<file path="src/rtl/johnson_code_monitor.sv">
// Receive-side decoder/checker for Johnson (or one-hot ring) counter codes with lock tracking.
// Optional macro JOHNSON_MON_HOLD_EN: a repeated legal position is accepted as a hold instead of a step error.
module johnson_code_monitor #(
  parameter int N        = 4,
  parameter int RING     = 0,
  parameter int LOCK_CNT = 3,
  parameter int ERR_W    = 8,
  localparam int IW      = $clog2(2 * N)
) (
  input  logic             clk,
  input  logic             rst_n,
  input  logic             en,
  input  logic [N-1:0]     code_in,
  input  logic             clr_err,
  output logic [IW-1:0]    idx,
  output logic             idx_valid,
  output logic             locked,
  output logic             illegal,
  output logic             seq_err,
  output logic [ERR_W-1:0] err_cnt,
  output logic [1:0]       state_dbg
);

  localparam int M = (RING != 0) ? N : 2 * N;
  localparam logic [ERR_W-1:0] ERR_MAX = {ERR_W{1'b1}};

  typedef enum logic [1:0] {
    UNLOCKED = 2'd0,
    ACQUIRE  = 2'd1,
    LOCKED   = 2'd2
  } state_t;

  state_t        state;
  logic [IW-1:0] prev;
  logic [3:0]    good_cnt;

  int            ones;
  logic [N:0]    run_mask;
  logic          legal;
  logic [IW-1:0] dec;
  logic [IW-1:0] succ_idx;
  logic          is_succ;
  logic          is_hold;
  logic          err_ev;

  assign state_dbg = state;

  // Legal Johnson words are a run of ones anchored at the LSB (MSB=0) or at the MSB (MSB=1).
  always_comb begin
    ones     = 0;
    run_mask = '0;
    legal    = 1'b0;
    dec      = '0;
    for (int i = 0; i < N; i++) begin
      if (code_in[i]) ones++;
    end
    if (RING != 0) begin
      legal = (ones == 1);
      for (int i = 0; i < N; i++) begin
        if (code_in[i]) dec = IW'(i);
      end
    end else if (code_in[N-1]) begin
      run_mask = ((N+1)'(1) << (N - ones)) - (N+1)'(1);
      legal    = (code_in == ~run_mask[N-1:0]);
      dec      = IW'(2 * N - ones);
    end else begin
      run_mask = ((N+1)'(1) << ones) - (N+1)'(1);
      legal    = (code_in == run_mask[N-1:0]);
      dec      = IW'(ones);
    end
  end

  always_comb begin
    succ_idx = (prev == IW'(M - 1)) ? '0 : prev + IW'(1);
    is_succ  = (dec == succ_idx);
`ifdef JOHNSON_MON_HOLD_EN
    is_hold  = (dec == prev);
`else
    is_hold  = 1'b0;
`endif
    err_ev   = en && (!legal || (state == LOCKED && !is_succ && !is_hold));
  end

  always_ff @(posedge clk or negedge rst_n) begin
    if (!rst_n) begin
      state     <= UNLOCKED;
      prev      <= '0;
      good_cnt  <= '0;
      idx       <= '0;
      idx_valid <= 1'b0;
      locked    <= 1'b0;
      illegal   <= 1'b0;
      seq_err   <= 1'b0;
      err_cnt   <= '0;
    end else begin
      idx_valid <= 1'b0;
      illegal   <= 1'b0;
      seq_err   <= 1'b0;
      if (clr_err) begin
        err_cnt <= '0;
      end else if (err_ev && err_cnt != ERR_MAX) begin
        err_cnt <= err_cnt + ERR_W'(1);
      end
      if (en) begin
        if (!legal) begin
          illegal  <= 1'b1;
          state    <= UNLOCKED;
          locked   <= 1'b0;
          good_cnt <= '0;
        end else begin
          idx       <= dec;
          idx_valid <= 1'b1;
          prev      <= dec;
          unique case (state)
            UNLOCKED: begin
              state    <= ACQUIRE;
              good_cnt <= '0;
            end
            ACQUIRE: begin
              if (!is_hold) begin
                if (is_succ) begin
                  if (good_cnt == 4'(LOCK_CNT - 1)) begin
                    state    <= LOCKED;
                    locked   <= 1'b1;
                    good_cnt <= '0;
                  end else begin
                    good_cnt <= good_cnt + 4'd1;
                  end
                end else begin
                  good_cnt <= '0;
                end
              end
            end
            LOCKED: begin
              if (!is_hold && !is_succ) begin
                seq_err  <= 1'b1;
                state    <= ACQUIRE;
                locked   <= 1'b0;
                good_cnt <= '0;
              end
            end
            default: begin
              state  <= UNLOCKED;
              locked <= 1'b0;
            end
          endcase
        end
      end
    end
  end

endmodule
</file>
<file path="config.mk">
export PLATFORM = ihp-sg13g2
export DESIGN_NAME = johnson_code_monitor
export DESIGN_NICKNAME = d
export VERILOG_FILES = /design/src/rtl/johnson_code_monitor.sv
export SDC_FILE = /design/constraint.sdc
export NUM_CORES = 1
export LEC_CHECK = 0
export ABC_AREA = 0
export BUFFER_PORTS_ARGS = -buffer_cell sg13g2_buf_2
export CORE_MARGIN = 20
export CORE_UTILIZATION = 57
export DETAILED_ROUTE_END_ITERATION = 8
export PLACE_DENSITY = 0.81
export SYNTH_ARGS = -nofsm -noshare
export SYNTH_HDL_FRONTEND = slang
export SYNTH_SLANG_ARGS = --single-unit
</file>
<file path="constraint.sdc">
create_clock -name clk -period 2.2 [get_ports clk]
set_input_delay 0.44 -clock clk [delete_from_list [all_inputs] [get_ports clk]]
set_output_delay 0.44 -clock clk [all_outputs]
set_load 0.01 [all_outputs]
</file>
==> flow_summary.toml, run 1 <==
[layout]
layout.cells.non_filler = 230
multiInputGateArea_um2 = 1500
register_area_um2 = 1030
fill_cells = 229
finish.utilization_pct = 67.4
nets = 237
layout-drive-gt1-share_pct = 13.0
design_area_um2 = 2970
diodes = 0
syn2layout_area_growth_pct = 10.2

[power]
p_leak_nw = 103
ir_drop_mv = 3.01
p_total_uw = 933
power_density_nw_per_um2 = 314

[die]
dieArea_um2 = 11800
ios = 25
nWellTaps = 0
rows = 17
die_height_um = 109
start_util_pct = 61.2
die_w_um = 109
core_area_um2 = 4410

[yosys]
ys_seq_elements = 21
syn_nets = 200
synth_cell_types = 27
synthFlopType = "dfrbpq_1"
syn_inst = 192
post_synth.cell_area_avg_um2 = 14.1
synth-seq-area-share_pct = 38.1
yosys_warnings = 1
synth.cell_area_um2 = 2700

[placement]
io_buffers = 24
routabilityCongestion = 0.519
dp_cells = 222
pre_cts_slack_ns = 0.276
place_area_um2 = 2910
post-dp-hpwl_um = 4150

[route]
antenna_left = 0
route.detailed.drc = 0
vias = 1508
initialDrtViolationCount = 155
dr.pass1.iters = 4
wl_um = 5400
vias_per_cell = 6.56
wire_per_inst_um = 23.5

[timing]
drv_fanout = 0
slew_headroom_pct = 87.4
fmax_mhz = 573
hold_violations = 0
min_period_over_period_pct = 79.3
slew_viol_final = 0
rsz0062_at_grt = "no"
worst_pin_slew_ns = 0.316
setup_tns_ns = 0
setup_slack_ns = 0.456
min_period_ns = 1.74
fin_worst_skew_ns = 0.0199
setup-violations-final = 0
hold_ws_ns = 0.337

[clock_tree]
cts_setup_buffers = 0
numCtsBuffers = 5
cts-resized-gates = 0
cts_root_buffer = "buf_2"
ctsHoldBuffers = 0
cts_tree = "built"
clkTransAtPathRegs_ns = 0.08
clock_sinks = 21
cts_buffer_depth = 2
cts.htree.levels = 2
clk_latency_ns = 0.21

[global_routing]
gr-total-overflow = 0
antenna_found_initial = 0
grt_pass1_vias = 1487
grt_pass1_wl_um = 8660
grt_start_max_net_pins = 9
grt_use_total_pct = 6.48

[setup_path]
cp_max_fo = 8
cp-start-kind = "input pin"
critPathMostFrequentCell = "buf_1"
crit_required_ns = 2.28
worst_setup_path_end_kind = "register"
cp_cell_sequence = "buf_2, buf_1, or2_1, nor2b_1, a21oi_1, a221oi_1, buf_1, nor3_1, o21ai_1, a21o_1"
max_stage_delay_ns = 0.23
cp.arrival_ns = 1.83
crit_type = "in2reg"
rrSetupSlack_ns = 0.61
crit_path_top_delay_cell = "o21ai_1"

[run_status]
status = "finished, final reports clean"

[flow_run]
drv_cap = 0

[min_path]
hp-class = "reg2reg"
[state kept, by name, indices dropped and copies added, names as in the netlist]
| register | count |
|---|---|
| idx_valid | 1 |
| good_cnt | 4 |
| state_dbg | 2 |
| locked | 1 |
| prev | 3 |
| err_cnt | 8 |
| seq_err | 1 |
| illegal | 1 |
[worst max-delay path, delay by kind of cell]
kind	cells	cell delay [ns]
compound gates	4	0.67
simple gates	3	0.35
buf+inv	3	0.37
[final cells by class]
cell class	instances	share of cell area, %
clock buffer	5	1.53
clock inverter	3	0.549
inverter	12	2.20
multi-input combinational	151	50.4
sequential	21	34.6
timing repair buffer	38	10.7
[metal layers]
layer	part of all wire (%)	vias up	routed length (µm)	GRT usage [%]
Metal1	-	765	-	-
Metal2	50	684	2710	16.3
Metal3	45	59	2460	10.3
Metal4	4.3	0	234	0.0805
Metal5	0	-	0	0
[Yosys cell counts (2+ instances only)]
master     n  area, µm²
or3_1      5       63.5
o21ai_1    8       72.6
a21o_1     5       63.5
buf_8      3       70.8
buf_1      5       36.3
nand2b_1   4       36.3
inv_1     12       65.3
mux2_1     7        127
nand2_1   25        181
nand4_1    7       76.2
and3_1     2       25.4
dfrbpq_1  21       1030
a22oi_1    2       21.7
nor4_1     5       54.4
nand3_1   20        181
and2_1     3       27.2
a21oi_1   17        154
and4_1     2       29.0
or2_1      6       54.4
nor3_1     9       81.6
nor2_1     9       65.3
nor2b_1    7       63.5
xnor2_1    4       58.1
[report_power, final]
group / internal, mW / switching, mW
Clock: 0.0498 / 0.0939
Combinational: 0.0818 / 0.101
Sequential: 0.570 / 0.0357
Total: 0.702 / 0.231
[kinds of logic (layout without fill, tap and decap cells)]
group | count (synthesis) | count (layout) | synth area share [%]
buf+inv | 20 | 58 | 6.39
simple gates | 106 | 106 | 36.0
mux | 7 | 7 | 4.71
xor+xnor | 5 | 5 | 2.69
flops | 21 | 21 | 38.1
compound gates | 33 | 33 | 12.1
[final timing paths]
check | start | to | depth (start not counted)
min reg2reg | err_cnt[7] | err_cnt[7] | 2
min | err_cnt[7] | err_cnt[7] | 2
max | code_in[3] | good_cnt[3] | 10
min in group asynchronous | rst_n | err_cnt[0] | 1
max in group asynchronous | rst_n | good_cnt[3] | 2
max reg2reg | prev[2] | good_cnt[3] | 8
[layout by cell type, fill, tap and decap left out]
cell,Yosys,final
a221oi_1,1,1
nand2_1,25,25
or4_1,1,1
o21ai_1,8,8
nor2_1,9,9
nor4_1,5,5
xnor2_1,4,4
inv_1,12,15
mux2_1,7,7
a21oi_1,17,17
nand4_1,7,7
a21o_1,5,5
and4_1,2,2
a22oi_1,2,2
nand3_1,20,20
nor3_1,9,9
nor3_2,1,1
buf_2,0,29
dfrbpq_1,21,21
buf_1,5,14
nand2b_1,4,4
and2_1,3,3
nor2b_1,7,7
and3_1,2,2
or3_1,5,5
or2_1,6,6
xor2_1,1,1
(Power assumes the default switching activity.)
==> inputs of run 2 (changes only) <==
==> constraint.sdc (replaced) <==
create_clock -name clk -period 1.7 [get_ports clk]
set_input_delay 0.34 -clock clk [delete_from_list [all_inputs] [get_ports clk]]
set_output_delay 0.34 -clock clk [all_outputs]
set_load 0.01 [all_outputs]
==> run 2 against run 1 <==
Power increased by 30%. Wire length increased by 4.9%. Largest power group unchanged. Worst setup slack worse by 0.30 ns. Highest routed layer unchanged. Combinational power is 34% higher. Clock power up 22%.
==> flow_summary.toml, run 2 (synthesis results as in run 1) <==
[run_status]
status = "finished, final reports clean"

[layout]
largest_reg_flops = 8
layout-drive-gt1-share_pct = 12.6
syn2layout_area_growth_pct = 12.3
most-common-layout-cells = "buf_2, nand2_1, buf_1"
layout_commonest_cell = "buf_2"
design_area_um2 = 3030
layout.cells.non_filler = 238
largestRegisters = "err_cnt x8, good_cnt x4, prev x3"
regMostFlops = "err_cnt"
diodes = 0
nets = 245

[clock_tree]
ctsHoldBuffers = 0
clkTransAtPathRegs_ns = 0.07
cts_root_buffer = "buf_2"
cts.htree.levels = 2
cts_setup_buffers = 0
cts_buffer_depth = 2
cts_tree = "built"
cts-resized-gates = 0
clk_latency_ns = 0.20
clock_sinks = 21
numCtsBuffers = 5

[setup_path]
path_depth = 9
r2r_cells = 8
r2r-end = "good_cnt[0]"
rrSetupSlack_ns = 0.17
crit_type = "in2reg"
crit_path_top_delay_cell = "o21ai_1"
cp_max_fo = 8
cp.arrival_ns = 1.61
crit_required_ns = 1.77
critPathTopFamily = "compound AO/OA/AOI/OAI gates"
max_stage_delay_ns = 0.21
cp-start-kind = "input pin"
timing.rr.start = "prev[2]"
worst_setup_path_end_kind = "register"
cp_cell_sequence = "buf_2, xnor2_1, xor2_1, mux2_1, nor3_2, buf_1, nor3_1, o21ai_1, a21o_1"
path_buf_inv = 2

[placement]
dp_cells = 230
io_buffers = 24
post-dp-hpwl_um = 4570
routabilityCongestion = 0.522
place_area_um2 = 2970
pre_cts_slack_ns = -0.00669

[min_path]
hp-class = "in2reg"
worstHoldPathCells = 2
min_from = "clr_err"
whs_endpoint = "err_cnt[7]"

[power]
p_total_mw = 1.21
ir_drop_mv = 6.13
power_density_nw_per_um2 = 399
p_leak_nw = 101

[global_routing]
grt_pass1_vias = 1540
grt_start_max_net_pins = 9
antenna_found_initial = 0
grt_use_total_pct = 6.77
gr-total-overflow = 0
grt_pass1_wl_um = 9340

[die]
rows = 17
ios = 25
dieArea_um2 = 11800
start_util_pct = 61.2
die_height_um = 109
die_w_um = 109
nWellTaps = 0
core_area_um2 = 4410

[timing]
fmax_mhz = 648
setup-violations-final = 0
min_period_over_period_pct = 90.8
rsz0062_at_grt = "no"
slew_viol_final = 0
hold_violations = 0
hold_ws_ns = 0.314
fin_worst_skew_ns = 0.0168
setup_slack_ns = 0.156
worst_pin_slew_ns = 0.308
drv_fanout = 0
min_period_ns = 1.54
slew_headroom_pct = 87.7

[route]
vias_per_cell = 6.69
antenna_left = 0
wl_um = 5670
route.detailed.drc = 0
wl_metal4_um = 393
vias = 1592
dr_wl_metal3_um = 2420
routedLengthmetal2_um = 2860
wire_per_inst_um = 23.8
dr.pass1.iters = 4
initialDrtViolationCount = 141
highest_layer = "Metal4"

[flow_run]
drv_cap = 0
-- run 2: cell types whose count changed in the layout (fill, tap and decap cells not counted), sizes merged --
cell  change
buf       +8
-- run 2: report_power, final --
group | internal (mW) | switching, mW | total [mW]
Clock | 0.0643 | 0.111 | 0.176
Combinational | 0.110 | 0.136 | 0.246
Sequential | 0.738 | 0.0485 | 0.787
-- run 2: worst max-delay path by stage --
stage                     slack (ns)     endpoint        from
after floorplan                 0.16   err_cnt[6]  code_in[3]
after global placement          0.08  good_cnt[1]  code_in[1]
after global routing            0.04  good_cnt[0]     prev[2]
final                           0.16  good_cnt[0]  code_in[1]
after CTS                       0.18  good_cnt[0]  code_in[1]
after detailed placement      -0.007   err_cnt[5]  code_in[1]
-- run 2: worst reg2reg max path, stage by stage (launching register included) --
cell	delay, ns
dfrbpq_1	0.25
or2_1	0.16
mux2_1	0.12
or2_1	0.10
a221oi_1	0.18
buf_1	0.15
nor3_1	0.07
o21ai_1	0.21
a21o_1	0.16
-- run 2: layout make-up --
class,count,area (µm²)
clock buffers,5,45.4
clock inverters,3,16.3
fillers,221,1380
inverters,12,65.3
multi-input cells,151,1500
flip-flops and latches,21,1030
repair buffers,46,377
-- run 2: per-layer routing --
| layer | up-vias | GRT usage, % |
|---|---|---|
| Metal1 | 782 | - |
| Metal5 | - | 0 |
| Metal4 | 0 | 0.201 |
| Metal2 | 728 | 18.1 |
| Metal3 | 82 | 9.89 |
-- run 2: stage by stage --
stage / utilization (%) / setup TNS (ns)
2_1_floorplan: - / 0
3_3_place_gp: 67.3 / 0
3_5_place_dp: 67.3 / -0.00958
4_1_cts: 68.7 / 0
5_1_grt: 68.7 / 0
6_report: 68.7 / 0
==> inputs of run 3 (changes only) <==
--- a/config.mk
+++ b/config.mk
@@ -8,9 +8,10 @@
 export ABC_AREA = 0
 export BUFFER_PORTS_ARGS = -buffer_cell sg13g2_buf_2
 export CORE_MARGIN = 20
-export CORE_UTILIZATION = 57
+export CORE_UTILIZATION = 62
 export DETAILED_ROUTE_END_ITERATION = 8
-export PLACE_DENSITY = 0.81
+export PLACE_DENSITY = 0.87
+export SETUP_SLACK_MARGIN = 0.1
 export SYNTH_ARGS = -nofsm -noshare
 export SYNTH_HDL_FRONTEND = slang
 export SYNTH_SLANG_ARGS = --single-unit
==> constraint.sdc (replaced) <==
create_clock -name clk -period 1.8 [get_ports clk]
set_input_delay 0.36 -clock clk [delete_from_list [all_inputs] [get_ports clk]]
set_output_delay 0.36 -clock clk [all_outputs]
set_load 0.01 [all_outputs]
==> run 3 against run 2 <==
Global-route usage rose by 0.30 points. Non-clock buffer count fell by 5. Count of clock-buffer cells in the layout did not move. Power fell by 6.3%. First-iteration DRC count fell by 7.1%. Largest power group unchanged. Highest routed layer unchanged.
==> flow_summary.toml, run 3 (synthesis results as in run 1) <==
[run_status]
status = "finished, final reports clean"

[layout]
layout-drive-gt1-share_pct = 12.9
largest_reg_flops = 8
register_area_um2 = 1030
diodes = 0
fill_cells = 166
largestRegisters = "err_cnt x8, good_cnt x4, prev x3"
multiInputGateArea_um2 = 1500
most-common-layout-cells = "buf_2, nand2_1, dfrbpq_1"
syn2layout_area_growth_pct = 11.0
regMostFlops = "err_cnt"
layout_commonest_cell = "buf_2"
nets = 240

[clock_tree]
ctsHoldBuffers = 0
cts_root_buffer = "buf_2"
clk_latency_ns = 0.21
cts.htree.levels = 2
clock_sinks = 21
numCtsBuffers = 5
cts-resized-gates = 0
cts_tree = "built"
clkTransAtPathRegs_ns = 0.06
cts_setup_buffers = 0
cts_buffer_depth = 2

[setup_path]
cp-start-kind = "input pin"
startpoint = "code_in[3]"
rrSetupSlack_ns = 0.29
crit_type = "in2reg"
path_buf_inv = 2
critPathTopFamily = "simple AND/OR/NAND/NOR gates"
cp_cell_sequence = "buf_2, buf_1, or2_1, nor2b_1, a21oi_1, a221oi_1, or3_1, mux2_1, nor4_1"
cp_max_fo = 8
timing.rr.start = "prev[2]"
worst_setup_path_end_kind = "register"
max_stage_delay_ns = 0.26
cp.arrival_ns = 1.60
crit_required_ns = 1.86
crit_path_top_delay_cell = "or3_1"

[timing]
min_period_over_period_pct = 85.4
setup_tns_ns = 0
fmax_mhz = 651
min_period_ns = 1.54
drv_fanout = 0
hold_violations = 0
slew_viol_final = 0
setup-violations-final = 0
slew_headroom_pct = 87.6
rsz0062_at_grt = "no"
worst_pin_slew_ns = 0.311
fin_worst_skew_ns = 0.0181

[route]
wire_per_inst_um = 22.4
vias = 1481
vias_per_cell = 6.36
antenna_left = 0
dr.pass1.iters = 4
initialDrtViolationCount = 131
route.detailed.drc = 0
wl_um = 5230

[min_path]
min_from = "clr_err"
hp-class = "in2reg"

[global_routing]
grt_use_total_pct = 7.07
gr-total-overflow = 0
grt_pass1_vias = 1446
grt_start_max_net_pins = 9
antenna_found_initial = 0
grt_pass1_wl_um = 8700

[power]
ir_drop_mv = 2.29
switching_share_pct = 23.9
p_sw_uw = 271
p_total_mw = 1.13
seqPwrFrac_pct = 65.5
intPower_uw = 861
clkPwrFrac_pct = 14.6
comb_power_share_pct = 19.9
p_leak_nw = 78.9
power_density_nw_per_um2 = 378

[die]
core_area_um2 = 3980
dieArea_um2 = 11200
start_util_pct = 67.8
ios = 25
rows = 16
die_w_um = 106
nWellTaps = 0
die_height_um = 106

[placement]
post-dp-hpwl_um = 4110
io_buffers = 24
routabilityCongestion = 0.497

[flow_run]
drv_cap = 0
run 3: layer usage:
metal | routed length [µm] | track usage (%)
Metal5 | 0 | 0
Metal3 | 2310 | 10.7
Metal4 | 245 | 0
Metal2 | 2670 | 18.6
run 3: worst paths after layout:
| path | endpoint | cells past startpoint |
|---|---|---|
| max | err_cnt[6] | 9 |
| min | err_cnt[7] | 2 |
| max reg2reg | err_cnt[6] | 7 |
| min reg2reg | prev[0] | 2 |
| max in group asynchronous | seq_err | 2 |
| min in group asynchronous | err_cnt[0] | 1 |
run 3: final cells by class:
| type | instances | area share [%] |
|---|---|---|
| clock buffers | 5 | 1.52 |
| clock inverters | 3 | 0.545 |
| inverters | 12 | 2.18 |
| multi-input cells | 151 | 50.0 |
| flip-flops and latches | 21 | 34.4 |
| repair buffers | 41 | 11.4 |
run 3: worst reg2reg max path, stage by stage (launching register included):
cell and delay, ns:
dfrbpq_1 0.24, or2_1 0.15, mux2_1 0.12, or2_1 0.10
a221oi_1 0.17, or3_1 0.26, mux2_1 0.21, nor4_1 0.10
run 3: per-stage QoR:
stage / cell area [µm²] / util, % / hold WS, ns / setup WS [ns] / std cells
after global placement: 2930 / 73.7 / 0.310 / 0.150 / 225
after floorplan: 2700 / - / 0.310 / 0.238 / 192
after CTS: 2990 / 75.3 / 0.314 / 0.280 / 233
final: 2990 / 75.3 / 0.329 / 0.263 / 233
after global routing: 2990 / 75.3 / 0.300 / 0.122 / 233
after detailed placement: 2930 / 73.7 / 0.314 / 0.0797 / 225
run 3: power groups by stage:
stage / clock (mW) / combinational (mW) / sequential, mW
final: 0.165 / 0.225 / 0.741
after CTS: 0.173 / 0.227 / 0.740
after detailed placement: 0 / 0.225 / 0.754
after global routing: 0.201 / 0.252 / 0.745
after floorplan: 0 / 0.127 / 0.756
after global placement: 0 / 0.219 / 0.749
